This run uses the ASAP7 PDK with modified .lib files. The gates' delay, capacitance and power values were changed, so the results differ from those of the original ASAP7. The other PDK files (.lef, .gds, wire RC) are unchanged.

<file path="src/rtl/pc_branch_unit.sv">
// Program counter and branch resolution for the mov/branch decode stage.
// Optional build macro BRANCH_COUNT_EN adds a saturating taken-branch counter output.
module pc_branch_unit #(
    parameter int WIDTH    = 8,
    parameter int RESET_PC = 0
) (
    input  logic             clk,
    input  logic             rst,
    input  logic             instrValid,
    input  logic             bcf,
    input  logic             bbf,
    input  logic             buc,
    input  logic             toggleOut,
    input  logic [WIDTH-1:0] r3,
    input  logic             carryFlag,
    input  logic             borrowFlag,
    output logic [WIDTH-1:0] pc,
    output logic             pcRedirect,
    output logic             outSel,
    output logic [WIDTH-1:0] pinsOut,
`ifdef BRANCH_COUNT_EN
    output logic [WIDTH-1:0] branchCount,
`endif
    output logic             halted
);

    typedef enum logic {RUN, HALT} stateT;

    stateT state;

    logic             bucWin;
    logic             bcfWin;
    logic             bbfWin;
    logic             toggleWin;
    logic             taken;
    logic             offsetZero;
    logic [WIDTH-1:0] pcInc;
    logic [WIDTH-1:0] pcBranch;

    // Strobes should be one-hot; a fixed priority makes sure exactly one of them acts.
    always_comb begin
        bucWin     = buc;
        bcfWin     = !buc && bcf;
        bbfWin     = !buc && !bcf && bbf;
        toggleWin  = !buc && !bcf && !bbf && toggleOut;
        taken      = bucWin || (bcfWin && carryFlag) || (bbfWin && borrowFlag);
        offsetZero = (r3 == '0);
        pcInc      = pc + WIDTH'(1);
        pcBranch   = pc + r3;
    end

    assign pinsOut = outSel ? r3 : pc;

    always_ff @(posedge clk) begin
        if (rst) begin
            state      <= RUN;
            pc         <= WIDTH'(RESET_PC);
            pcRedirect <= 1'b0;
            outSel     <= 1'b0;
            halted     <= 1'b0;
        end else begin
            case (state)
                RUN: begin
                    pcRedirect <= 1'b0;
                    if (instrValid) begin
                        if (taken) begin
                            pcRedirect <= 1'b1;
                            pc         <= pcBranch;
                            // A zero-offset unconditional branch is the program's halt idiom.
                            if (bucWin && offsetZero) begin
                                state  <= HALT;
                                halted <= 1'b1;
                            end
                        end else begin
                            pc <= pcInc;
                            if (toggleWin) begin
                                outSel <= !outSel;
                            end
                        end
                    end
                end
                HALT: begin
                    pcRedirect <= 1'b0;
                    halted     <= 1'b1;
                end
                default: begin
                    state <= RUN;
                end
            endcase
        end
    end

`ifdef BRANCH_COUNT_EN
    // Counts every taken branch, halting ones included, and sticks at all-ones.
    always_ff @(posedge clk) begin
        if (rst) begin
            branchCount <= '0;
        end else if (state == RUN && instrValid && taken && branchCount != '1) begin
            branchCount <= branchCount + WIDTH'(1);
        end
    end
`endif

endmodule

</file>
<file path="config.mk">
export PLATFORM = asap7
export DESIGN_NAME = pc_branch_unit
export DESIGN_NICKNAME = d
export VERILOG_FILES = /design/src/rtl/pc_branch_unit.sv
export SDC_FILE = /design/constraint.sdc
export NUM_CORES = 1
export LEC_CHECK = 0
export BC_NLDM_LIB_FILES = /design/modified/asap7sc7p5t_AO_RVT_FF_nldm_211120.lib /design/modified/asap7sc7p5t_INVBUF_RVT_FF_nldm_220122.lib /design/modified/asap7sc7p5t_OA_RVT_FF_nldm_211120.lib /design/modified/asap7sc7p5t_SIMPLE_RVT_FF_nldm_211120.lib /design/modified/asap7sc7p5t_SEQ_RVT_FF_nldm_220123.lib
export BUFFER_PORTS_ARGS = -buffer_cell BUFx3_ASAP7_75t_R
export CAP_MARGIN = 15
export CORE_AREA = 2 2 8.2 8.4
export CORNER = BC
export DETAILED_ROUTE_END_ITERATION = 10
export DIE_AREA = 0 0 10.2 10.4
export PLACE_DENSITY_LB_ADDON = 0.3
export SETUP_SLACK_MARGIN = 30.0
export SYNTH_ARGS = -nofsm -noshare
export SYNTH_HDL_FRONTEND = slang
export SYNTH_SLANG_ARGS = --single-unit
</file>
<file path="constraint.sdc">
# times in ps, capacitances in fF
create_clock -name clk -period 240 [get_ports clk]
set_input_delay 12 -clock clk [delete_from_list [all_inputs] [get_ports clk]]
set_output_delay 12 -clock clk [all_outputs]
set_load 5 [all_outputs]
</file>
<file path="asap7_excerpts/config.mk">
# Some lines of asap7/config.mk
# The design's config.mk overrides what is set with ?=.
export DONT_USE_CELLS          = *x1p*_ASAP7* *xp*_ASAP7*
export DONT_USE_CELLS          += SDF* ICG*
export IO_PLACER_H             ?= M4
export IO_PLACER_V             ?= M5
export PLACE_DENSITY ?= 0.60
export MIN_ROUTING_LAYER       ?= M2
export MIN_CLK_ROUTING_LAYER   ?= M4
export MAX_ROUTING_LAYER       ?= M7
</file>
<file path="asap7_excerpts/tech.lef">
# Some lines of asap7/lef/asap7_tech_1x_201209.lef
LAYER M1
  TYPE ROUTING ;
  DIRECTION VERTICAL ;
  PITCH 0.036 ;
  WIDTH 0.018 ;
END M1
LAYER M2
  TYPE ROUTING ;
  DIRECTION HORIZONTAL ;
  WIDTH 0.018 ;
  PITCH 0.045 0.036 ;
END M2
LAYER M3
  TYPE ROUTING ;
  DIRECTION VERTICAL ;
  PITCH 0.036 ;
  WIDTH 0.018 ;
END M3
LAYER M4
  TYPE ROUTING ;
  DIRECTION HORIZONTAL ;
  PITCH 0.048 ;
  WIDTH 0.024 ;
END M4
LAYER M5
  TYPE ROUTING ;
  DIRECTION VERTICAL ;
  PITCH 0.048 ;
  WIDTH 0.024 ;
END M5
LAYER M6
  TYPE ROUTING ;
  DIRECTION HORIZONTAL ;
  PITCH 0.064 ;
  WIDTH 0.032 ;
END M6
LAYER M7
  TYPE ROUTING ;
  DIRECTION VERTICAL ;
  PITCH 0.064 ;
  WIDTH 0.032 ;
  TYPE ROUTING ;
  DIRECTION VERTICAL ;
END M7
# Some lines of asap7/lef/asap7sc7p5t_28_R_1x_220121a.lef
SITE asap7sc7p5t
  CLASS CORE ;
  SIZE 0.054 BY 0.270 ;
END asap7sc7p5t
</file>
<file path="asap7_excerpts/setRC.tcl">
# Some lines of asap7/setRC.tcl
# Resistance in kohm and capacitance in fF, per um of wire. Final timing uses extracted values instead.
set_layer_rc -layer M2 -resistance 4.62311E-02 -capacitance 1.84542E-01
set_layer_rc -layer M3 -resistance 3.63251E-02 -capacitance 1.53955E-01
set_layer_rc -layer M4 -resistance 2.03083E-02 -capacitance 1.89434E-01
set_layer_rc -layer M5 -resistance 1.93005E-02 -capacitance 1.71593E-01
set_layer_rc -layer M6 -resistance 1.18619E-02 -capacitance 1.76146E-01
set_layer_rc -layer M7 -resistance 1.25311E-02 -capacitance 1.47030E-01
set_wire_rc -signal -resistance 3.23151E-02 -capacitance 1.73323E-01
set_wire_rc -clock -resistance 5.13971E-02 -capacitance 1.44549E-01
</file>
<file path="asap7_excerpts/modified/cells.lib">
/* modified .lib: these are not the original PDK's values */
/* Excerpt of the modified library that the flow read. Cells: for some kinds of gate, the type with
   the most total area after synthesis (run 1). It also covers part of the worst setup path after
   synthesis (run 1). Some of that path's arcs have their delay table, with only the index points
   near the path's slews and loads. Of an arc's conditions, only those that set its delay on the
   path are kept. The other tables are samples, cut to their first index points. All files have the
   units and conditions of the first. Everything else is left out. */
/* /design/modified/asap7sc7p5t_AO_RVT_FF_nldm_211120.lib (modified) */
library (asap7sc7p5t_AO_RVT_FF_nldm_211120) {
  delay_model : table_lookup;
  capacitive_load_unit (1,ff);
  leakage_power_unit : "1pW";
  time_unit : "1ps";
  voltage_unit : "1V";
  nom_voltage : 0.77;
  lu_table_template (delay_template_7x7_x1) {
    variable_1 : input_net_transition;
    variable_2 : total_output_net_capacitance;
  }
  power_lut_template (power_template_7x7_x1) {
    variable_1 : input_transition_time;
    variable_2 : total_output_net_capacitance;
  }
  cell (AO21x1_ASAP7_75t_R) {
    area : 0.08748;
    leakage_power () {
      value : 133.685;
    }
    pin (Y) {
      direction : output;
      function : "(A1 * A2) + (B)";
      timing () {
        related_pin : "B";
        timing_sense : positive_unate;
        timing_type : combinational;
        when : "(!A1 * A2)";
        cell_fall (delay_template_7x7_x1) {
          index_1 ("5, 10, 20");
          index_2 ("0.72, 1.44, 2.88");
          values ( \
            "12.8879, 14.7653, 18.0267", \
            "13.8466, 15.7254, 18.9773", \
            "15.6428, 17.5403, 20.8117" \
          );
        }
      }
      internal_power () {
        related_pin : "B";
        when : "(!A1 * !A2)";
        rise_power (power_template_7x7_x1) {
          index_1 ("5, 10");
          index_2 ("0.72, 1.44");
          values ( \
            "0.107124, 0.112164", \
            "0.101981, 0.106127" \
          );
        }
      }
    }
    pin (A1) {
      direction : input;
      capacitance : 0.483606;
      rise_capacitance : 0.483606;
      fall_capacitance : 0.477046;
    }
    pin (A2) {
      direction : input;
      capacitance : 0.494655;
      rise_capacitance : 0.494655;
      fall_capacitance : 0.494521;
    }
    pin (B) {
      direction : input;
      capacitance : 0.494881;
      rise_capacitance : 0.488918;
      fall_capacitance : 0.494881;
    }
  }
}
/* /design/modified/asap7sc7p5t_INVBUF_RVT_FF_nldm_220122.lib (modified) */
library (asap7sc7p5t_INVBUF_RVT_FF_nldm_211120) {
  lu_table_template (delay_template_7x7_x1) {
    variable_1 : input_net_transition;
    variable_2 : total_output_net_capacitance;
  }
  cell (BUFx2_ASAP7_75t_R) {
    area : 0.0729;
    leakage_power () {
      value : 222.665;
    }
    pin (Y) {
      direction : output;
      function : "A";
    }
    pin (A) {
      direction : input;
      capacitance : 0.484715;
      rise_capacitance : 0.484715;
      fall_capacitance : 0.484433;
    }
  }
  cell (BUFx6f_ASAP7_75t_R) {
    area : 0.1458;
    pin (Y) {
      direction : output;
      function : "A";
      timing () {
        related_pin : "A";
        timing_sense : positive_unate;
        timing_type : combinational;
        cell_fall (delay_template_7x7_x1) {
          index_1 ("10, 20, 40");
          index_2 ("2.88, 5.76, 11.52");
          values ( \
            "19.2457, 21.5771, 25.5528", \
            "23.6745, 26.042, 29.9448", \
            "30.0308, 32.5296, 36.6134" \
          );
        }
      }
    }
    pin (A) {
      direction : input;
      capacitance : 1.11985;
      rise_capacitance : 1.11985;
      fall_capacitance : 1.11688;
    }
  }
  cell (INVx1_ASAP7_75t_R) {
    area : 0.04374;
    leakage_power () {
      value : 40.7702;
    }
    pin (Y) {
      direction : output;
      function : "!A";
      timing () {
        related_pin : "A";
        timing_sense : negative_unate;
        timing_type : combinational;
        cell_rise (delay_template_7x7_x1) {
          index_1 ("5, 10");
          index_2 ("0.72, 1.44, 2.88");
          values ( \
            "4.22141, 5.82654, 8.96965", \
            "5.42272, 7.19338, 10.3223" \
          );
        }
      }
    }
    pin (A) {
      direction : input;
      capacitance : 0.581159;
      rise_capacitance : 0.581126;
      fall_capacitance : 0.581159;
    }
  }
}
/* /design/modified/asap7sc7p5t_OA_RVT_FF_nldm_211120.lib (modified) */
library (asap7sc7p5t_OA_RVT_FF_nldm_211120) {
  lu_table_template (delay_template_7x7_x1) {
    variable_1 : input_net_transition;
    variable_2 : total_output_net_capacitance;
  }
  cell (OA211x2_ASAP7_75t_R) {
    area : 0.11664;
    leakage_power () {
      value : 163.706;
    }
    pin (Y) {
      direction : output;
      function : "(A1 * B * C) + (A2 * B * C)";
    }
    pin (A1) {
      direction : input;
      capacitance : 0.411286;
      rise_capacitance : 0.407846;
      fall_capacitance : 0.411286;
    }
    pin (A2) {
      direction : input;
      capacitance : 0.433518;
      rise_capacitance : 0.433251;
      fall_capacitance : 0.433518;
    }
    pin (B) {
      direction : input;
      capacitance : 0.332133;
      rise_capacitance : 0.332133;
      fall_capacitance : 0.327021;
    }
    pin (C) {
      direction : input;
      capacitance : 0.339918;
      rise_capacitance : 0.339918;
      fall_capacitance : 0.333748;
    }
  }
  cell (OA21x2_ASAP7_75t_R) {
    area : 0.10206;
    pin (Y) {
      direction : output;
      function : "(A1 * B) + (A2 * B)";
      timing () {
        related_pin : "A1";
        timing_sense : positive_unate;
        timing_type : combinational;
        cell_rise (delay_template_7x7_x1) {
          index_1 ("5, 10, 20");
          index_2 ("1.44, 2.88");
          values ( \
            "13.4131, 15.5833", \
            "14.6664, 16.8371", \
            "17.0694, 19.2177" \
          );
        }
      }
    }
    pin (A1) {
      direction : input;
      capacitance : 0.469951;
      rise_capacitance : 0.463691;
      fall_capacitance : 0.469951;
    }
    pin (A2) {
      direction : input;
      capacitance : 0.492852;
      rise_capacitance : 0.492852;
      fall_capacitance : 0.4928;
    }
    pin (B) {
      direction : input;
      capacitance : 0.483604;
      rise_capacitance : 0.483604;
      fall_capacitance : 0.478232;
    }
  }
}
/* /design/modified/asap7sc7p5t_SIMPLE_RVT_FF_nldm_211120.lib (modified) */
library (asap7sc7p5t_SIMPLE_RVT_FF_nldm_250407) {
  lu_table_template (delay_template_7x7) {
    variable_1 : input_net_transition;
    variable_2 : total_output_net_capacitance;
  }
  power_lut_template (power_template_7x7) {
    variable_1 : input_transition_time;
    variable_2 : total_output_net_capacitance;
  }
  cell (AND2x2_ASAP7_75t_R) {
    area : 0.08748;
    cell_leakage_power : 138.912;
    leakage_power () {
      value : 138.912;
    }
    pin (Y) {
      direction : output;
      function : "(A * B)";
      timing () {
        related_pin : "B";
        timing_sense : positive_unate;
        timing_type : combinational;
        cell_fall (delay_template_7x7) {
          index_1 ("10, 20, 40, 80");
          index_2 ("1.44, 2.88, 5.76");
          values ( \
            "11.8343, 13.5393, 16.4455", \
            "14.2649, 15.9583, 18.8772", \
            "17.9205, 19.7209, 22.7136", \
            "23.0888, 25.029, 28.1775" \
          );
        }
      }
      internal_power () {
        related_pin : "B";
        rise_power (power_template_7x7) {
          index_1 ("5, 10, 20");
          index_2 ("1.44, 2.88, 5.76");
          values ( \
            "0.386908, 0.399828, 0.412264", \
            "0.381057, 0.392351, 0.406045", \
            "0.373695, 0.38068, 0.395348" \
          );
        }
      }
    }
    pin (A) {
      direction : input;
      capacitance : 0.395869;
      rise_capacitance : 0.395869;
      fall_capacitance : 0.387965;
    }
    pin (B) {
      direction : input;
      capacitance : 0.403908;
      rise_capacitance : 0.403297;
      fall_capacitance : 0.403908;
    }
  }
  cell (FAx1_ASAP7_75t_R) {
    area : 0.20412;
    pin (CON) {
      direction : output;
      function : "(!A * !B) + (!A * !CI) + (!B * !CI)";
      timing () {
        related_pin : "CI";
        timing_sense : negative_unate;
        timing_type : combinational;
        when : "(A * !B)";
        cell_fall (delay_template_7x7) {
          index_1 ("5, 10");
          index_2 ("1.44, 2.88, 5.76");
          values ( \
            "11.5041, 16.3826, 26.0231", \
            "12.712, 17.6136, 27.2743" \
          );
        }
      }
    }
    pin (SN) {
      direction : output;
      function : "(A * B * !CI) + (A * !B * CI) + (!A * B * CI) + (!A * !B * !CI)";
    }
    pin (A) {
      direction : input;
      capacitance : 2.08415;
      rise_capacitance : 2.08415;
      fall_capacitance : 2.08223;
    }
    pin (B) {
      direction : input;
      capacitance : 2.28682;
      rise_capacitance : 2.28348;
      fall_capacitance : 2.28682;
    }
    pin (CI) {
      direction : input;
      capacitance : 1.68432;
      rise_capacitance : 1.68202;
      fall_capacitance : 1.68432;
    }
  }
  cell (MAJx2_ASAP7_75t_R) {
    area : 0.13122;
    cell_leakage_power : 218.432;
    leakage_power () {
      value : 218.432;
    }
    pin (Y) {
      direction : output;
      function : "(A * B) + (A * C) + (B * C)";
    }
    pin (A) {
      direction : input;
      capacitance : 0.673291;
      rise_capacitance : 0.673291;
      fall_capacitance : 0.672979;
    }
    pin (B) {
      direction : input;
      capacitance : 1.27571;
      rise_capacitance : 1.26444;
      fall_capacitance : 1.27571;
    }
    pin (C) {
      direction : input;
      capacitance : 1.0986;
      rise_capacitance : 1.096;
      fall_capacitance : 1.0986;
    }
  }
  cell (NAND2x1_ASAP7_75t_R) {
    area : 0.08748;
    cell_leakage_power : 131.441;
    leakage_power () {
      value : 131.441;
    }
    pin (Y) {
      direction : output;
      function : "(!A) + (!B)";
      timing () {
        related_pin : "A";
        timing_sense : negative_unate;
        timing_type : combinational;
        cell_rise (delay_template_7x7) {
          index_1 ("5, 10, 20");
          index_2 ("0.72, 1.44");
          values ( \
            "10.7018, 13.4649", \
            "12.9637, 15.7433", \
            "16.9661, 20.2734" \
          );
        }
      }
    }
    pin (A) {
      direction : input;
      capacitance : 0.949502;
      rise_capacitance : 0.949502;
      fall_capacitance : 0.919873;
    }
    pin (B) {
      direction : input;
      capacitance : 0.950884;
      rise_capacitance : 0.949467;
      fall_capacitance : 0.950884;
    }
  }
  cell (NOR2x1_ASAP7_75t_R) {
    area : 0.08748;
    cell_leakage_power : 67.8919;
    leakage_power () {
      value : 67.8919;
    }
    pin (Y) {
      direction : output;
      function : "(!A * !B)";
      timing () {
        related_pin : "A";
        timing_sense : negative_unate;
        timing_type : combinational;
        cell_rise (delay_template_7x7) {
          index_1 ("5, 10");
          index_2 ("0.72, 1.44");
          values ( \
            "5.62883, 7.19599", \
            "6.63989, 8.25707" \
          );
        }
      }
    }
    pin (A) {
      direction : input;
      capacitance : 0.795291;
      rise_capacitance : 0.768508;
      fall_capacitance : 0.795291;
    }
    pin (B) {
      direction : input;
      capacitance : 0.806059;
      rise_capacitance : 0.806059;
      fall_capacitance : 0.804628;
    }
  }
  cell (OR3x1_ASAP7_75t_R) {
    area : 0.08748;
    cell_leakage_power : 130.324;
    leakage_power () {
      value : 130.324;
    }
    pin (Y) {
      direction : output;
      function : "(A) + (B) + (C)";
      timing () {
        related_pin : "C";
        timing_sense : positive_unate;
        timing_type : combinational;
        cell_fall (delay_template_7x7) {
          index_1 ("5, 10");
          index_2 ("0.72, 1.44");
          values ( \
            "21.9204, 24.7699", \
            "22.9021, 25.7504" \
          );
        }
      }
    }
    pin (A) {
      direction : input;
      capacitance : 0.522956;
      rise_capacitance : 0.522956;
      fall_capacitance : 0.521974;
    }
    pin (B) {
      direction : input;
      capacitance : 0.49055;
      rise_capacitance : 0.481168;
      fall_capacitance : 0.49055;
    }
    pin (C) {
      direction : input;
      capacitance : 0.517014;
      rise_capacitance : 0.50653;
      fall_capacitance : 0.517014;
    }
  }
  cell (XNOR2x1_ASAP7_75t_R) {
    area : 0.17496;
    pin (Y) {
      direction : output;
      function : "(A * B) + (!A * !B)";
      timing () {
        related_pin : "A";
        timing_sense : positive_unate;
        timing_type : combinational;
        when : "B";
        cell_fall (delay_template_7x7) {
          index_1 ("10, 20");
          index_2 ("0.72, 1.44");
          values ( \
            "13.036, 14.4435", \
            "15.3139, 16.7925" \
          );
        }
      }
    }
    pin (A) {
      direction : input;
      capacitance : 1.27773;
      rise_capacitance : 1.2438;
      fall_capacitance : 1.27773;
    }
    pin (B) {
      direction : input;
      capacitance : 1.29142;
      rise_capacitance : 1.28056;
      fall_capacitance : 1.29142;
    }
  }
  cell (XNOR2x2_ASAP7_75t_R) {
    area : 0.16038;
    cell_leakage_power : 186.782;
    leakage_power () {
      value : 186.782;
    }
    pin (Y) {
      direction : output;
      function : "(A * B) + (!A * !B)";
    }
    pin (A) {
      direction : input;
      capacitance : 0.822502;
      rise_capacitance : 0.817631;
      fall_capacitance : 0.822502;
    }
    pin (B) {
      direction : input;
      capacitance : 0.770898;
      rise_capacitance : 0.770898;
      fall_capacitance : 0.697845;
    }
  }
}
/* /design/modified/asap7sc7p5t_SEQ_RVT_FF_nldm_220123.lib (modified) */
library (asap7sc7p5t_SEQ_RVT_FF_nldm_220123) {
  lu_table_template (delay_template_7x7) {
    variable_1 : input_net_transition;
    variable_2 : total_output_net_capacitance;
  }
  power_lut_template (passive_power_template_7x1) {
    variable_1 : input_transition_time;
  }
  cell (DFFHQNx1_ASAP7_75t_R) {
    area : 0.2916;
    leakage_power () {
      value : 351.126;
    }
    pin (QN) {
      direction : output;
      function : "IQN";
      timing () {
        related_pin : "CLK";
        timing_sense : non_unate;
        timing_type : rising_edge;
        cell_rise (delay_template_7x7) {
          index_1 ("5, 10");
          index_2 ("0.72, 1.44");
          values ( \
            "40.8434, 44.8743", \
            "42.7466, 46.7294" \
          );
        }
      }
    }
    pin (CLK) {
      direction : input;
      capacitance : 0.480249;
      rise_capacitance : 0.476053;
      fall_capacitance : 0.480249;
      internal_power () {
        when : "(!D * !QN)";
        fall_power (passive_power_template_7x1) {
          index_1 ("5, 10");
          values ( \
            "0.46716, 0.463389" \
          );
        }
      }
    }
    pin (D) {
      direction : input;
      capacitance : 0.571642;
      rise_capacitance : 0.571642;
      fall_capacitance : 0.569716;
    }
    ff (IQN,IQNN) {
      clocked_on : "CLK";
      next_state : "!D";
    }
  }
}
</file>
The following results are with the modified .lib, not the original.
=== Yosys cells after proc, flatten, opt, wreduce, memory -nomap -nowiden ===
Index checks and enable logic that the tools add are counted.

* Word-level logic and storage cells: 43
* Register bits: 12
* Output and inout port bits: 19
* Input port bits: 17

* Mux-type cells: 13
* Add/sub/neg operators: 2
* Eq/ne operators: 3
* Bitwise operators: 2
* Reductions and logical operators: 18

{| class="wikitable"
|+ Operators with widths
! operator !! count
|-
| 2-to-1 mux 8 bit || 2
|-
| 2-to-1 mux 1 bit || 9
|-
| adder 8 x 1 -> 8 bit, second input constant || 1
|-
| adder 8 bit || 1
|-
| logical AND 1 bit || 8
|-
| zero test 8 bit || 1
|-
| != test 2 bit, second input constant || 3
|-
| zero test 1 bit || 4
|-
| one-hot mux 1 bit (2 select lines) || 2
|-
| AND reduction 4 bit || 1
|-
| AND reduction 3 bit || 1
|-
| logical OR 1 bit || 2
|-
| NOT 1 bit || 2
|-
| AND reduction 2 bit || 1
|}

=== Depth between registers and ports, before layout ===
Gate-level depths: netlist (run 1).

* Word-level depth: 8
* Gate-level depth with buffers: 14
* Mapped depth without buffers: 13

=== Worst setup path before layout (run 1) ===
OpenSTA, ideal clock, no wires.

* Path kind: input -> register
* Start point: input port buc
* End point: register pc[6]
* Library setup time: 18.1 ps
* Setup slack: -15.5 ps
* Arrival: 237.4 ps
* Data required time: 221.9 ps
* Cell stages on the path: 14
* Path buffers: 1
* Cell sequence: AO21x1 -> AO21x2 -> BUFx6f -> AND2x2 -> INVx1 -> FAx1 -> AND2x2 -> MAJx2 -> OA211x2 -> OR3x1 -> OR3x1 -> XNOR2x1 -> AOI21x1 -> OA21x2

* Word-level cells in the longest chain between the ends: 6
* Elaborated cells between the ends (all ways): 9
* Those cells by class: mux: 1; reduce/logical: 8

{| class="wikitable"
|+ Ends and longest elaborated chain
! element !! RTL line !! text
|-
| from (decl) || 12 || <nowiki>input logic buc,</nowiki>
|-
| zero test 1 bit || 43, 44 ||
|-
| logical AND 1 bit (on tied branches) || 43, 44 ||
|-
| logical AND 1 bit (on tied branches) || 46, 44 ||
|-
| logical OR 1 bit or logical AND 1 bit (tied branches) || 46 || <nowiki>taken = bucWin || (bcfWin && carryFlag) || (bbfWin && borrowFlag);</nowiki>
|-
| logical OR 1 bit * || 46 ||
|-
| 2-to-1 mux 8 bit * || 66 || <nowiki>if (taken) begin</nowiki>
|-
| to (signal assigned) || 57 || <nowiki>pc <= WIDTH'(RESET_PC);</nowiki>
|-
| to (signal assigned) || 68 || <nowiki>pc <= pcBranch;</nowiki>
|-
| to (signal assigned) || 75 || <nowiki>pc <= pcInc;</nowiki>
|-
| to (decl) || 17 || <nowiki>output logic [WIDTH-1:0] pc,</nowiki>
|}

Every way passes the cells marked *; elsewhere a longest branch is shown, timed or not.
A chain may end at the register's enable or synchronous reset.

=== Final worst setup path (run 1) ===
* Start point: register pc[0]
* End point: register pc[6]

* Word-level cells in the longest chain between the ends: 2
* Elaborated cells between the ends (all ways): 3
* Those cells by class: add/sub: 2; mux: 1

{| class="wikitable"
|+ Ends and longest elaborated chain
! element !! RTL line
|-
| adder 8 x 1 -> 8 bit or adder 8 bit (tied branches) || 48, 49
|-
| 2-to-1 mux 8 bit * || 66
|}

Marks and branches as above.

=== Cells and area after synthesis (run 1), for the excerpt's cell types ===
{| class="wikitable"
|+ Instances and area
! library cell !! count !! area of all instances (um^2)
|-
| DFFHQNx1 || 12 || 3.499
|-
| AO21x1 || 23 || 2.012
|-
| AND2x2 || 21 || 1.837
|-
| OA211x2 || 9 || 1.050
|-
| XNOR2x2 || 6 || 0.962
|-
| OA21x2 || 9 || 0.919
|-
| INVx1 || 19 || 0.831
|-
| NAND2x1 || 8 || 0.700
|-
| OR3x1 || 6 || 0.525
|-
| BUFx2 || 5 || 0.364
|-
| XNOR2x1 || 2 || 0.350
|-
| MAJx2 || 2 || 0.262
|-
| FAx1 || 1 || 0.204
|-
| BUFx6f || 1 || 0.146
|-
| NOR2x1 || 1 || 0.087
|-
| other types (17) || 34 || 3.805
|-
| total || 159 || 17.554
|}

=== Slew, load and delay along the worst setup path after synthesis (run 1) ===
OpenSTA, ideal clock, no wires.

* Path kind: input -> register
* Arrival at the input port: 12.0 ps

{| class="wikitable"
|+ Arc by arc
! library cell !! arc !! edges !! input slew (ps) !! fanout !! load capacitance (fF) !! arc delay (ps) !! output arrival (ps)
|-
| AO21x1 || B to Y || fall to fall || 0.0 || 2 || 1.46 || 13.9 || 25.9
|-
| AO21x2 || B to Y || fall to fall || 9.2 || 8 || 4.60 || 20.7 || 46.6
|-
| BUFx6f || A to Y || fall to fall || 13.5 || 10 || 5.21 || 22.7 || 69.3
|-
| AND2x2 || B to Y || fall to fall || 11.5 || 2 || 1.68 || 12.5 || 81.7
|-
| INVx1 || A to Y || fall to rise || 6.0 || 1 || 1.68 || 6.6 || 88.3
|-
| FAx1 || CI to CON || rise to fall || 9.8 || 4 || 1.88 || 14.2 || 102.5
|-
| AND2x2 || B to Y || fall to fall || 24.6 || 1 || 1.10 || 14.7 || 117.2
|-
| MAJx2 || C to Y || fall to fall || 5.2 || 4 || 1.75 || 16.5 || 133.7
|-
| OA211x2 || C to Y || fall to fall || 8.4 || 1 || 0.49 || 22.3 || 156.0
|-
| OR3x1 || B to Y || fall to fall || 7.5 || 1 || 0.52 || 21.1 || 177.1
|-
| OR3x1 || C to Y || fall to fall || 8.4 || 1 || 1.28 || 24.8 || 201.9
|-
| XNOR2x1 || A to Y || fall to fall || 12.6 || 2 || 1.29 || 14.8 || 216.7
|-
| AOI21x1 || A2 to Y || fall to rise || 11.2 || 1 || 0.46 || 7.1 || 223.8
|-
| OA21x2 || A1 to Y || rise to rise || 11.1 || 1 || 0.57 || 13.6 || 237.4
|}

* Arrival: 237.4 ps
* Data required time: 221.9 ps
* Setup slack: -15.5 ps

The following results are with the modified .lib, not the original.
==> results of run 1 <==
[cell families after synthesis]
logic type / synth area share [%]
DFF: 19.9
xor gates and xnor gates: 7.48
adders and majority gates: 2.66
buffers and inverters: 8.47
and+or+nand+nor: 29.6
AOI/OAI and AO/OA: 31.9
[per-stage QoR]
step / total power, µW / hold slack, ps / setup TNS [ps] / utilization [%] / worst slack [ps]
after floorplan: 163 / 4.84 / -10.8 / - / -10.8
after global placement: 194 / 21.1 / -2.08 / 58.3 / -2.08
after detailed placement: 195 / 21.6 / -5.60 / 58.3 / -5.60
after CTS: 242 / 3.58 / 0 / 60.4 / 10.6
after global routing: 251 / 3.39 / 0 / 60.6 / 3.94
final: 242 / 5.00 / 0 / 60.6 / 12.5
[sequential cells by signal, indices dropped and copies added, names as in the netlist]
name	cells
pc	8
halted	1
outSel	1
state	1
pcRedirect	1
[timing repair]
| action | in CTS | in global routing |
|---|---|---|
| hold buffers | 5 | 0 |
| gates resized for setup | 1 | 0 |
| hold endpoints to repair | 11 | 0 |
| setup buffers | 1 | 1 |
| endpoints found under the setup margin | 1 | 2 |
| pin swaps | 3 | 4 |
[tightest hold or removal path, stage by stage]
cell and delay (ps):
BUFx3 14, OR5x1 15, XNOR2x2 15, AND2x2 10
[worst max path at each step]
stage	startpoint	end
final	pc[0]	pc[6]
after CTS	pc[0]	pc[6]
after detailed placement	bcf	pc[6]
after global routing	pc[0]	pc[6]
after floorplan	buc	pc[6]
after global placement	bcf	pc[6]
[cell usage in the layout, fill, tap and decap left out]
cell type / netlist / layout
INVx2: 1 / 3
OA222x2: 1 / 1
BUFx4f: 0 / 1
OA21x2: 9 / 9
AO221x1: 1 / 1
BUFx2: 5 / 8
NOR2x1: 1 / 1
AOI21x1: 4 / 4
INVx4: 0 / 1
AND2x2: 21 / 20
OA211x2: 9 / 9
XNOR2x2: 6 / 6
OR2x2: 3 / 3
DFFHQNx1: 12 / 12
OAI21x1: 3 / 3
MAJx2: 2 / 2
OR5x1: 3 / 3
AO21x1: 23 / 23
AND2x4: 1 / 2
AO21x2: 1 / 1
AOI221x1: 1 / 1
AND3x1: 7 / 7
NAND3x1: 1 / 1
AND3x2: 1 / 1
AND4x1: 2 / 2
INVx1: 19 / 16
BUFx3: 1 / 44
OR4x1: 2 / 2
OR3x1: 6 / 6
NAND2x1: 8 / 8
FAx1: 1 / 1
AOI211x1: 1 / 1
XNOR2x1: 2 / 2
[power by group through the flow]
stage                     clock (µW)  combinational (µW)  sequential, µW
after global routing            48.9                 143            59.9
after global placement             0                 132            61.3
final                           46.1                 136            59.5
after floorplan                    0                 102            60.7
after CTS                       46.1                 136            59.5
after detailed placement           0                 134            61.4
[final cells by class]
type / count / area, µm² / area share (%)
repair buffers: 49 / 4.21 / 18.3
clock buffers: 4 / 0.335 / 1.46
multi-input cells: 120 / 12.6 / 54.9
flip-flops and latches: 12 / 3.50 / 15.2
well taps: 46 / 1.34 / 5.84
inverters: 20 / 0.962 / 4.19
[metal layers]
layer	part of all wire [%]	global-route usage [%]	vias to the layer above
M1	-	-	639
M3	51	10.3	91
M6	0	0	0
M5	8.1	2.92	0
M2	33	9.51	854
M4	7.6	1.68	32
M7	0	0	-
==> report_table.html, run 1 <==
<table>
<tr><th>Metric</th><th>Value</th></tr>
<tr><th colspan="2">Status</th></tr>
<tr><td>Run status</td><td>finished clean</td></tr>
<tr><th colspan="2">Min path</th></tr>
<tr><td>Hold/Removal Path Class</td><td>primary input to flop</td></tr>
<tr><td>Worst min-delay path endpoint</td><td>outSel</td></tr>
<tr><td>Number of stages on the worst hold path</td><td>4</td></tr>
<tr><td>Startpoint of the lowest-slack hold path</td><td>bcf</td></tr>
<tr><th colspan="2">Worst setup path</th></tr>
<tr><td>Reg-to-Reg End</td><td>pc[6]</td></tr>
<tr><td>Reg2reg start</td><td>pc[0]</td></tr>
<tr><td>Critical Setup Path Class</td><td>flop to flop</td></tr>
<tr><td>Stages on worst setup path</td><td>12</td></tr>
<tr><td>CP max stage delay</td><td>46 ps</td></tr>
<tr><td>Number of buffers and inverters on the critical path</td><td>2</td></tr>
<tr><td>WP data arrival</td><td>265 ps</td></tr>
<tr><td>Startpoint kind of the worst setup timing path</td><td>flop</td></tr>
<tr><td>Kind of capture point of the worst setup path</td><td>flop</td></tr>
<tr><td>Chain of cells forming the critical path</td><td>INVx1, OA21x2, INVx2, FAx1, AND2x2, MAJx2, OA211x2, OR3x1, OR3x1, XNOR2x1, AND3x1, OA21x2</td></tr>
<tr><td>Depth of the most critical reg-to-reg path</td><td>12</td></tr>
<tr><td>Critical path peak fanout</td><td>4</td></tr>
<tr><td>Cell family contributing the most delay on the critical path</td><td>simple AND/OR/NAND/NOR gates</td></tr>
<tr><td>Slowest cell on the critical path</td><td>DFFHQNx1</td></tr>
<tr><td>Data required time of the worst path</td><td>278 ps</td></tr>
<tr><td>R2R Setup Slk</td><td>~13 ps</td></tr>
<tr><th colspan="2">Place</th></tr>
<tr><td>Routability congestion estimate</td><td>slightly above 0.5</td></tr>
<tr><td>Count of input and output buffers</td><td>35</td></tr>
<tr><td>Detailed Place HPWL</td><td>343 µm</td></tr>
<tr><td>Total placed instance area</td><td>22.1 µm²</td></tr>
<tr><td>Post-placement cell count</td><td>240</td></tr>
<tr><th colspan="2">Synthesis</th></tr>
<tr><td>Main area contributors after synthesis</td><td>DFFHQNx1, AO21x1, AND2x2, OA211x2, XNOR2x2</td></tr>
<tr><td>Fraction of synthesized cell area taken by the top area cell type</td><td>19.9%</td></tr>
<tr><td>Fraction of the yosys area taken by sequential cells</td><td>between 10% and 20%</td></tr>
<tr><td>Cell type with the highest aggregate area in the netlist</td><td>DFFHQNx1</td></tr>
<tr><td>Synthesized netlist cell count</td><td>159</td></tr>
<tr><td>Synth warn</td><td>1</td></tr>
<tr><td>Asr flop ratio synth</td><td>0%</td></tr>
<tr><td>FF+latch count, synth</td><td>12</td></tr>
<tr><td>Top cells by count, synth</td><td>AO21x1, AND2x2, INVx1, DFFHQNx1</td></tr>
<tr><td>Post-Syn Nets</td><td>between 150 and 200</td></tr>
<tr><td>Primary flip-flop cell chosen by synthesis mapping</td><td>DFFHQNx1</td></tr>
<tr><td>Cell variety after synth</td><td>32</td></tr>
<tr><td>Count leader, synth</td><td>AO21x1</td></tr>
<tr><td>Combined area of all synthesized cells</td><td>17.6 µm²</td></tr>
<tr><td>Synthesized area per cell</td><td>approximately 0.11 µm²</td></tr>
<tr><th colspan="2">Global route</th></tr>
<tr><td>Congestion Overflow GR</td><td>0</td></tr>
<tr><td>Pin count of the biggest net entering global routing</td><td>26</td></tr>
<tr><td>Global-route total usage across every layer</td><td>5.01%</td></tr>
<tr><td>Via count of the first global-routing pass</td><td>1534</td></tr>
<tr><td>Global-route wire length before repair</td><td>697 µm</td></tr>
<tr><th colspan="2">Clocking</th></tr>
<tr><td>Total number of clock tree sinks</td><td>12</td></tr>
<tr><td>Clock-pin slew reported for the worst setup and hold paths after clock tree synthesis</td><td>roughly 26 ps</td></tr>
<tr><td>H-tree depth</td><td>1</td></tr>
<tr><td>Clock Latency Late Sink</td><td>45 ps</td></tr>
<tr><td>CTS tree</td><td>built</td></tr>
<tr><td>Clock buffer depth</td><td>2</td></tr>
<tr><td>Total CTS buffers</td><td>3</td></tr>
<tr><td>Clock tree root driver cell</td><td>BUFx2</td></tr>
<tr><th colspan="2">Routing</th></tr>
<tr><td>Final ANT Viol Nets</td><td>0</td></tr>
<tr><td>Sum of M3 wire segment lengths after detailed routing</td><td>219 µm</td></tr>
<tr><td>Starting DRT DRC Count</td><td>67</td></tr>
<tr><td>Routed length on M2</td><td>143 µm</td></tr>
<tr><td>Aggregate routed wire length</td><td>432 µm</td></tr>
<tr><td>DR pass1 iterations</td><td>4</td></tr>
<tr><td>M4 wirelength from detailed routing</td><td>between 30 and 40 µm</td></tr>
<tr><td>Routed via count</td><td>1616</td></tr>
<tr><td>Average vias per placed instance</td><td>6.44</td></tr>
<tr><td>Mean routed wirelength per cell</td><td>1.72 µm</td></tr>
<tr><td>Post-detailed-route DRC marker count</td><td>0</td></tr>
<tr><th colspan="2">Timing</th></tr>
<tr><td>Final setup fails</td><td>0</td></tr>
<tr><td>Number of max-slew violations in the final report</td><td>0</td></tr>
<tr><td>Worst slew margin relative to its limit</td><td>between 80% and 90%</td></tr>
<tr><td>RSZ-0062 raised after global routing</td><td>true</td></tr>
<tr><td>Final worst path period need</td><td>227 ps</td></tr>
<tr><td>Hold violation total from the final report</td><td>0</td></tr>
<tr><td>Highest achievable clock rate</td><td>4400 MHz</td></tr>
<tr><td>Maximum clock skew at final layout</td><td>2.03 ps</td></tr>
<tr><td>Slew of the pin with the lowest slew margin</td><td>55.1 ps</td></tr>
<tr><td>Share of the clock period used by the worst path</td><td>between 90% and 100%</td></tr>
<tr><th colspan="2">Final layout</th></tr>
<tr><td>Share of final-layout standard cells stronger than drive strength 1</td><td>54.1%</td></tr>
<tr><td>FILL cells</td><td>221</td></tr>
<tr><td>Final instance area</td><td>23.0 µm²</td></tr>
<tr><td>Antenna diode count</td><td>0</td></tr>
<tr><td>Cell Count, Final, Fillers Out</td><td>about 250</td></tr>
<tr><td>P&amp;R area growth vs syn</td><td>30.9%</td></tr>
<tr><td>NumNets Final</td><td>around 220</td></tr>
<tr><th colspan="2">Power and ir drop</th></tr>
<tr><td>Net switching power</td><td>106 µW</td></tr>
<tr><td>Internal power consumption</td><td>~140 µW</td></tr>
<tr><td>PD cells</td><td>10500 nW/µm²</td></tr>
<tr><td>Maximum vdd drop</td><td>0.00294 V</td></tr>
<tr><td>Pleak</td><td>0.0305 µW</td></tr>
<tr><td>Switching part of the total</td><td>43.7%</td></tr>
<tr><td>Relative contribution of the clock network to total power</td><td>19.1%</td></tr>
<tr><td>Comb power frac</td><td>56.3%</td></tr>
<tr><td>Sequential fraction of design power</td><td>24.6%</td></tr>
<tr><th colspan="2">Die</th></tr>
<tr><td>Floorplan Core Area</td><td>37.9 µm²</td></tr>
<tr><td>Die footprint</td><td>approximately 110 µm²</td></tr>
<tr><td>Effective utilization at floorplan</td><td>around 46%</td></tr>
<tr><td>Die span in y</td><td>10.4 µm</td></tr>
<tr><td>Die span in x</td><td>about 10 µm</td></tr>
<tr><td>Row Count</td><td>23</td></tr>
<tr><td>Ports</td><td>36</td></tr>
<tr><th colspan="2">Run</th></tr>
<tr><td>Reported max-cap violation count</td><td>0</td></tr>
</table>
No activity file was read; power rests on OpenSTA's default activity.
==> run 2: changes to the inputs <==
--- a/config.mk
+++ b/config.mk
@@ -6,12 +6,13 @@
 export NUM_CORES = 1
 export LEC_CHECK = 0
 export BC_NLDM_LIB_FILES = /design/modified/asap7sc7p5t_AO_RVT_FF_nldm_211120.lib /design/modified/asap7sc7p5t_INVBUF_RVT_FF_nldm_220122.lib /design/modified/asap7sc7p5t_OA_RVT_FF_nldm_211120.lib /design/modified/asap7sc7p5t_SIMPLE_RVT_FF_nldm_211120.lib /design/modified/asap7sc7p5t_SEQ_RVT_FF_nldm_220123.lib
-export BUFFER_PORTS_ARGS = -buffer_cell BUFx3_ASAP7_75t_R
+export BUFFER_PORTS_ARGS = -buffer_cell BUFx4_ASAP7_75t_R
 export CAP_MARGIN = 15
-export CORE_AREA = 2 2 8.2 8.4
+export CORE_AREA = 2 2 8.1 8.3
 export CORNER = BC
+export CTS_BUF_LIST = BUFx8_ASAP7_75t_R
 export DETAILED_ROUTE_END_ITERATION = 10
-export DIE_AREA = 0 0 10.2 10.4
+export DIE_AREA = 0 0 10.1 10.3
 export PLACE_DENSITY_LB_ADDON = 0.3
 export SETUP_SLACK_MARGIN = 30.0
 export SYNTH_ARGS = -nofsm -noshare
The following results are with the modified .lib, not the original.
==> run 2 against run 1 <==
- cell count decreased by 2.0%
- via count increased by 0.43%
- worst hold slack got worse by 4.5 ps
- flip-flop and latch count unchanged
- count of clock-buffer cells in the layout decreased by 1
- highest routed layer unchanged
- register-to-register slack improved by 2 ps
- first-iteration DRC count increased by 4.5%
- global-route usage about the same
- wire length decreased by 1.4%
- sequential share of layout area decreased by 0.23 points
==> report_table.html, run 2 (synthesis results as in run 1) <==
<table>
<tr><th>Metric</th><th>Value</th></tr>
<tr><th colspan="2">Global route</th></tr>
<tr><td>Congestion Overflow GR</td><td>0 (unchanged)</td></tr>
<tr><td>Most crowded layer after global routing</td><td>M3</td></tr>
<tr><td>Pin count of the biggest net entering global routing</td><td>26 (unchanged)</td></tr>
<tr><td>M4 Usage GRT</td><td>3.16% (+1.5 points)</td></tr>
<tr><td>Global-route wire length before repair</td><td>689 µm (-1.1%)</td></tr>
<tr><td>M3 capacity usage during global routing</td><td>10.3% (+0.067 points)</td></tr>
<tr><td>M2 routing resource usage after global routing</td><td>9.53% (+0.018 points)</td></tr>
<tr><td>Via count of the first global-routing pass</td><td>1505 (-1.9%)</td></tr>
<tr><td>Global-route total usage across every layer</td><td>5.03% (+0.014 points)</td></tr>
<tr><th colspan="2">Die</th></tr>
<tr><td>Ports</td><td>36 (unchanged)</td></tr>
<tr><td>Die footprint</td><td>104 µm² (-1.9%)</td></tr>
<tr><td>Row Count</td><td>22 (-4.3%)</td></tr>
<tr><td>Effective utilization at floorplan</td><td>48.9% (+2.5 points)</td></tr>
<tr><td>Die span in x</td><td>10.1 µm (-0.98%)</td></tr>
<tr><td>Floorplan Core Area</td><td>35.9 µm² (-5.2%)</td></tr>
<tr><td>Die span in y</td><td>10.3 µm (-0.96%)</td></tr>
<tr><th colspan="2">Timing</th></tr>
<tr><td>Hold slack</td><td>0.464 ps (-4.53 ps)</td></tr>
<tr><td>Worst slew margin relative to its limit</td><td>82.9% (+0.15 points)</td></tr>
<tr><td>Final worst path period need</td><td>226 ps (-1.58 ps)</td></tr>
<tr><td>Slew of the pin with the lowest slew margin</td><td>54.6 ps (-0.485 ps)</td></tr>
<tr><td>RSZ-0062 raised after global routing</td><td>true</td></tr>
<tr><td>Number of max-slew violations in the final report</td><td>0 (unchanged)</td></tr>
<tr><td>Final setup fails</td><td>0 (unchanged)</td></tr>
<tr><td>Highest achievable clock rate</td><td>4430 MHz (+0.70%)</td></tr>
<tr><td>Share of the clock period used by the worst path</td><td>94.1% (-0.66 points)</td></tr>
<tr><td>Hold violation total from the final report</td><td>0 (unchanged)</td></tr>
<tr><td>Maximum clock skew at final layout</td><td>1.25 ps (-0.775 ps)</td></tr>
<tr><th colspan="2">Final layout</th></tr>
<tr><td>NumNets Final</td><td>221 (-1.3%)</td></tr>
<tr><td>FILL cells</td><td>208 (-5.9%)</td></tr>
<tr><td>Most frequent standard cell in the layout excluding fill and tap cells</td><td>BUFx4</td></tr>
<tr><td>Final instance area</td><td>23.5 µm² (+2.4%)</td></tr>
<tr><td>Finished Core Util</td><td>65.5% (+4.9 points)</td></tr>
<tr><td>Largest Register</td><td>pc</td></tr>
<tr><td>Number of flip-flops in the largest register</td><td>8 (unchanged)</td></tr>
<tr><td>Commonest non-fill, non-tap cells in the layout</td><td>BUFx4, AO21x1, AND2x2</td></tr>
<tr><td>P&amp;R area growth vs syn</td><td>34.1%</td></tr>
<tr><td>Share of final-layout standard cells stronger than drive strength 1</td><td>54.5% (+0.31 points)</td></tr>
<tr><td>Antenna diode count</td><td>0 (unchanged)</td></tr>
<tr><th colspan="2">Worst setup path</th></tr>
<tr><td>Critical Setup Path Class</td><td>flop to flop</td></tr>
<tr><td>Startpoint kind of the worst setup timing path</td><td>flop</td></tr>
<tr><td>Critical path peak fanout</td><td>4 (unchanged)</td></tr>
<tr><td>Kind of capture point of the worst setup path</td><td>flop</td></tr>
<tr><td>Data required time of the worst path</td><td>280 ps (+2 ps)</td></tr>
<tr><td>WP data arrival</td><td>266 ps (about the same)</td></tr>
<tr><th colspan="2">Status</th></tr>
<tr><td>Run status</td><td>finished clean</td></tr>
<tr><th colspan="2">Clocking</th></tr>
<tr><td>Clock tree root driver cell</td><td>BUFx8</td></tr>
<tr><td>CTS tree</td><td>built</td></tr>
<tr><td>Total CTS buffers</td><td>3 (unchanged)</td></tr>
<tr><td>H-tree depth</td><td>1 (unchanged)</td></tr>
<tr><td>Clock buffer depth</td><td>2 (unchanged)</td></tr>
<tr><td>Post-CTS setup buffer count</td><td>0 (-1)</td></tr>
<tr><td>Clock-pin slew reported for the worst setup and hold paths after clock tree synthesis</td><td>13 ps (-13 ps)</td></tr>
<tr><td>Clock Latency Late Sink</td><td>48 ps (+3 ps)</td></tr>
<tr><td>Total number of clock tree sinks</td><td>12 (unchanged)</td></tr>
<tr><th colspan="2">Run</th></tr>
<tr><td>Reported max-cap violation count</td><td>0 (unchanged)</td></tr>
<tr><th colspan="2">Place</th></tr>
<tr><td>Total placed instance area</td><td>22.6 µm² (+2.4%)</td></tr>
<tr><td>Count of input and output buffers</td><td>35 (unchanged)</td></tr>
<tr><td>Detailed Place HPWL</td><td>345 µm (+0.67%)</td></tr>
<tr><td>Routability congestion estimate</td><td>0.494 (-2.0%)</td></tr>
<tr><th colspan="2">Power and ir drop</th></tr>
<tr><td>Maximum vdd drop</td><td>0.00354 V (+21%)</td></tr>
<tr><td>PD cells</td><td>11300 nW/µm² (+7.7%)</td></tr>
<tr><td>Pleak</td><td>0.0317 µW (+4.0%)</td></tr>
<tr><th colspan="2">Routing</th></tr>
<tr><td>Mean routed wirelength per cell</td><td>1.73 µm (+0.62%)</td></tr>
<tr><td>Aggregate routed wire length</td><td>426 µm (-1.4%)</td></tr>
<tr><td>DR pass1 iterations</td><td>2 (-2)</td></tr>
<tr><td>Average vias per placed instance</td><td>6.60 (+2.5%)</td></tr>
<tr><td>Final ANT Viol Nets</td><td>0 (unchanged)</td></tr>
<tr><td>Routed via count</td><td>1623 (+0.43%)</td></tr>
<tr><td>Post-detailed-route DRC marker count</td><td>0 (unchanged)</td></tr>
<tr><td>Starting DRT DRC Count</td><td>70 (+4.5%)</td></tr>
<tr><th colspan="2">Min path</th></tr>
<tr><td>Hold/Removal Path Class</td><td>primary input to flop</td></tr>
</table>
## run 2: what timing repair did
action / in CTS / in global routing
setup endpoints to repair: 2 / 11
hold endpoints to repair: 2 / 0
pin swaps: 5 / 1
resized for setup: 1 / 3
hold buffers: 3 / 0
cloned: 0 / 0
## run 2: final timing paths
check | from | endpoint | slack, ps | cells after the start
max reg2reg | pc[0] | pc[6] | 14 | 12
min | instrValid | pcRedirect | 0.5 | 3
min reg2reg | halted | halted | 46 | 2
max | pc[0] | pc[6] | 14 | 12
## run 2: per-layer routing
layer / up-vias / wire, µm
M2: 872 / 146
M7: - / 0
M5: 0 / 17
M3: 95 / 213
M4: 21 / 49
M1: 635 / -
M6: 0 / 0
## run 2: final cells by class
cell class	instances	area, µm²	area share (%)
clock inverter	1	0.0583	0.248
clock buffer	3	0.525	2.23
sequential	12	3.53	15.0
timing repair buffer	46	4.55	19.3
tap	44	1.28	5.45
inverter	20	0.962	4.09
multi-input combinational	120	12.6	53.7
## run 2: critical path, cell delays in order, from the launching register on
cell and delay [ps]:
DFFHQNx1 44, INVx1 7, OA21x2 12, INVx2 6, FAx1 15, AND2x2 15, MAJx2 17, OA211x2 21
OR3x1 20, OR3x1 23, XNOR2x1 11, AND3x1 13, OA21x2 12
## run 2: where the power goes
part	total (µW)	leakage (µW)	internal (µW)	switching [µW]
logic	138	0.0258	65.7	72.7
registers	60.2	0.00475	54.9	5.23
clock network	68.0	0.00121	40.3	27.7
total	267	0.0317	161	106
## run 2: per-stage QoR
| stage | worst slack (ps) | instances | power [µW] | setup TNS [ps] |
|---|---|---|---|---|
| after floorplan | -10.8 | 159 | 163 | -10.8 |
| after global placement | -10.7 | 239 | 197 | -10.7 |
| after detailed placement | -13.7 | 239 | 199 | -13.7 |
| after CTS | 13.7 | 246 | 267 | 0 |
| after global routing | 8.80 | 246 | 276 | 0 |
| final | 14.1 | 246 | 267 | 0 |
==> run 3: changes to the inputs <==
--- a/config.mk
+++ b/config.mk
@@ -8,11 +8,13 @@
 export BC_NLDM_LIB_FILES = /design/modified/asap7sc7p5t_AO_RVT_FF_nldm_211120.lib /design/modified/asap7sc7p5t_INVBUF_RVT_FF_nldm_220122.lib /design/modified/asap7sc7p5t_OA_RVT_FF_nldm_211120.lib /design/modified/asap7sc7p5t_SIMPLE_RVT_FF_nldm_211120.lib /design/modified/asap7sc7p5t_SEQ_RVT_FF_nldm_220123.lib
 export BUFFER_PORTS_ARGS = -buffer_cell BUFx4_ASAP7_75t_R
 export CAP_MARGIN = 15
-export CORE_AREA = 2 2 8.1 8.3
+export CELL_PAD_IN_SITES_DETAIL_PLACEMENT = 0
+export CELL_PAD_IN_SITES_GLOBAL_PLACEMENT = 2
+export CORE_AREA = 2 2 9.8 10
 export CORNER = BC
 export CTS_BUF_LIST = BUFx8_ASAP7_75t_R
 export DETAILED_ROUTE_END_ITERATION = 10
-export DIE_AREA = 0 0 10.1 10.3
+export DIE_AREA = 0 0 11.8 12
 export PLACE_DENSITY_LB_ADDON = 0.3
 export SETUP_SLACK_MARGIN = 30.0
 export SYNTH_ARGS = -nofsm -noshare
The following results are with the modified .lib, not the original.
==> run 3 against run 2 <==
- global-route usage shrank 0.93 points
- clock skew shrank 0.29 ps
- worst hold slack gained 0.76 ps
- first-iteration DRC count shrank 80%
- utilization shrank 25 points
- critical path type unchanged
==> report_table.html, run 3 (synthesis results as in run 1) <==
<table>
<tr><th>Metric</th><th>Value</th></tr>
<tr><th colspan="2">Timing</th></tr>
<tr><td>Slew of the pin with the lowest slew margin</td><td>56.9 ps (+2.32 ps)</td></tr>
<tr><td>Hold slack</td><td>1.22 ps (+0.759 ps)</td></tr>
<tr><td>Share of the clock period used by the worst path</td><td>92.9% (-1.2 points)</td></tr>
<tr><td>RSZ-0062 raised after global routing</td><td>true</td></tr>
<tr><td>Maximum clock skew at final layout</td><td>0.960 ps (-0.295 ps)</td></tr>
<tr><td>Highest achievable clock rate</td><td>4490 MHz (+1.3%)</td></tr>
<tr><td>Total negative slack</td><td>0 ps (unchanged)</td></tr>
<tr><td>Worst slew margin relative to its limit</td><td>82.2% (-0.72 points)</td></tr>
<tr><td>Final setup fails</td><td>0 (unchanged)</td></tr>
<tr><td>Hold violation total from the final report</td><td>0 (unchanged)</td></tr>
<tr><td>Final worst path period need</td><td>223 ps (-3.00 ps)</td></tr>
<tr><td>Number of max-slew violations in the final report</td><td>0 (unchanged)</td></tr>
<tr><th colspan="2">Global route</th></tr>
<tr><td>Global-route wire length before repair</td><td>758 µm (+10%)</td></tr>
<tr><td>Global-route total usage across every layer</td><td>4.10% (-0.93 points)</td></tr>
<tr><td>Congestion Overflow GR</td><td>0 (unchanged)</td></tr>
<tr><td>Pin count of the biggest net entering global routing</td><td>26 (unchanged)</td></tr>
<tr><td>Via count of the first global-routing pass</td><td>1513 (+0.53%)</td></tr>
<tr><th colspan="2">Worst setup path</th></tr>
<tr><td>Startpoint kind of the worst setup timing path</td><td>flop</td></tr>
<tr><td>Reg2reg start</td><td>pc[0]</td></tr>
<tr><td>Critical path origin</td><td>pc[0]</td></tr>
<tr><td>Critical path peak fanout</td><td>4 (unchanged)</td></tr>
<tr><td>R2R Setup Slk</td><td>17 ps (+3 ps)</td></tr>
<tr><td>Depth of the most critical reg-to-reg path</td><td>12 (unchanged)</td></tr>
<tr><td>Data required time of the worst path</td><td>280 ps (about the same)</td></tr>
<tr><td>Kind of capture point of the worst setup path</td><td>flop</td></tr>
<tr><td>Critical Setup Path Class</td><td>flop to flop</td></tr>
<tr><td>WP data arrival</td><td>263 ps (-3 ps)</td></tr>
<tr><th colspan="2">Final layout</th></tr>
<tr><td>Most frequent standard cell in the layout excluding fill and tap cells</td><td>BUFx4</td></tr>
<tr><td>P&amp;R area growth vs syn</td><td>38.3%</td></tr>
<tr><td>Share of final-layout standard cells stronger than drive strength 1</td><td>54.7% (+0.22 points)</td></tr>
<tr><td>Finished Core Util</td><td>40.1% (-25 points)</td></tr>
<tr><td>Commonest non-fill, non-tap cells in the layout</td><td>BUFx4, AO21x1, AND2x2</td></tr>
<tr><td>NumNets Final</td><td>223 (+0.90%)</td></tr>
<tr><td>Antenna diode count</td><td>0 (unchanged)</td></tr>
<tr><td>Number of flip-flops in the largest register</td><td>8 (unchanged)</td></tr>
<tr><td>Largest Register</td><td>pc</td></tr>
<tr><td>Final instance area</td><td>24.3 µm² (+3.2%)</td></tr>
<tr><th colspan="2">Power and ir drop</th></tr>
<tr><td>Pleak</td><td>0.0327 µW (+3.2%)</td></tr>
<tr><td>PD cells</td><td>11100 nW/µm² (-1.9%)</td></tr>
<tr><td>Final total power</td><td>270 µW (+1.2%)</td></tr>
<tr><td>Maximum vdd drop</td><td>0.00177 V (-50%)</td></tr>
<tr><th colspan="2">Place</th></tr>
<tr><td>Count of input and output buffers</td><td>35 (unchanged)</td></tr>
<tr><td>Routability congestion estimate</td><td>0.544 (+10%)</td></tr>
<tr><td>Total placed instance area</td><td>23.0 µm² (+1.8%)</td></tr>
<tr><td>Detailed Place HPWL</td><td>383 µm (+11%)</td></tr>
<tr><th colspan="2">Min path</th></tr>
<tr><td>Number of stages on the worst hold path</td><td>3 (unchanged)</td></tr>
<tr><td>Startpoint of the lowest-slack hold path</td><td>instrValid</td></tr>
<tr><td>Hold/Removal Path Class</td><td>primary input to flop</td></tr>
<tr><th colspan="2">Clocking</th></tr>
<tr><td>Total number of clock tree sinks</td><td>12 (unchanged)</td></tr>
<tr><td>H-tree depth</td><td>1 (unchanged)</td></tr>
<tr><td>Clock-pin slew reported for the worst setup and hold paths after clock tree synthesis</td><td>13 ps (about the same)</td></tr>
<tr><td>Total CTS buffers</td><td>3 (unchanged)</td></tr>
<tr><td>Clock Latency Late Sink</td><td>47 ps (about the same)</td></tr>
<tr><td>CTS tree</td><td>built</td></tr>
<tr><td>Clock tree root driver cell</td><td>BUFx8</td></tr>
<tr><td>Clock buffer depth</td><td>2 (unchanged)</td></tr>
<tr><th colspan="2">Routing</th></tr>
<tr><td>Post-detailed-route DRC marker count</td><td>0 (unchanged)</td></tr>
<tr><td>DR pass1 iterations</td><td>4 (+2)</td></tr>
<tr><td>Routed via count</td><td>1578 (-2.8%)</td></tr>
<tr><td>Highest signal layer in the routed design</td><td>M5</td></tr>
<tr><td>Starting DRT DRC Count</td><td>14 (-80%)</td></tr>
<tr><td>Aggregate routed wire length</td><td>477 µm (+12%)</td></tr>
<tr><td>M4 wirelength from detailed routing</td><td>34 µm (-31%)</td></tr>
<tr><td>Final ANT Viol Nets</td><td>0 (unchanged)</td></tr>
<tr><td>Average vias per placed instance</td><td>6.05 (-8.4%)</td></tr>
<tr><td>Mean routed wirelength per cell</td><td>1.83 µm (+5.5%)</td></tr>
<tr><td>Routed length on M2</td><td>179 µm (+23%)</td></tr>
<tr><td>Sum of M3 wire segment lengths after detailed routing</td><td>240 µm (+13%)</td></tr>
<tr><th colspan="2">Die</th></tr>
<tr><td>Floorplan Core Area</td><td>60.5 µm² (+68%)</td></tr>
<tr><td>Ports</td><td>36 (unchanged)</td></tr>
<tr><td>Effective utilization at floorplan</td><td>29.0% (-20 points)</td></tr>
<tr><td>Die span in y</td><td>12 µm (+17%)</td></tr>
<tr><td>Row Count</td><td>29 (+32%)</td></tr>
<tr><td>Die footprint</td><td>142 µm² (+36%)</td></tr>
<tr><td>Die span in x</td><td>11.8 µm (+17%)</td></tr>
<tr><th colspan="2">Run</th></tr>
<tr><td>Reported max-cap violation count</td><td>0 (unchanged)</td></tr>
<tr><th colspan="2">Status</th></tr>
<tr><td>Run status</td><td>finished clean</td></tr>
</table>
-- run 3: changes by cell type in the layout (fill, tap and decap cells not counted), sizes merged --
cell / previous run / this run
INV: 21 / 20
BUF: 49 / 51
-- run 3: area by class of cell --
type	instances	area, µm²
Tap cell	58	1.69
Timing Repair Buffer	48	4.88
Multi-Input combinational cell	120	12.7
Fill cell	311	36.2
Sequential cell	12	3.53
Clock buffer	3	0.525
Inverter	20	0.962
-- run 3: metrics by stage --
| stage | setup WS, ps | cells |
|---|---|---|
| 6_report | 17.1 | 261 |
| 5_1_grt | 9.94 | 261 |
| 4_1_cts | 15.2 | 260 |
| 3_5_place_dp | -13.4 | 253 |
| 3_3_place_gp | -11.2 | 253 |
| 2_1_floorplan | -10.8 | 159 |
-- run 3: final timing paths --
kind / to
setup reg to reg: pc[6]
hold / removal: pcRedirect
setup / recovery: pc[6]
hold reg to reg: halted
-- run 3: what timing repair did --
action                                  in CTS  in global routing
cloned                                       0                  0
endpoints found under the setup margin       2                 12
setup buffers                                1                  1
hold buffers                                 3                  0
endpoints found under the hold margin        2                  0
resized for setup                            1                  8
pin swaps                                    5                  1
-- run 3: critical path, cell delays in order, from the launching register on --
cell and delay [ps]:
DFFHQNx1 43, INVx1 7, OA21x2 12, INVx2 5
FAx1 14, AND2x2 15, MAJx2 17, OA211x2 21
OR3x1 20, OR3x1 23, XNOR2x1 11, AND3x1 13
OA21x2 13
-- run 3: routing by layer --
metal  vias up  track usage [%]
M1         637                -
M2         843             8.26
M3          74             8.47
M4          24             1.90
M5           0             1.21
M6           0                0
M7           -                0
-- run 3: power by group --
group	internal, µW	leakage (µW)	switching (µW)	total, µW
Clock	39.4	0.00117	27.2	66.6
Combinational	68.7	0.0268	74.3	143
Sequential	54.9	0.00475	5.23	60.2
Total	163	0.0327	107	270
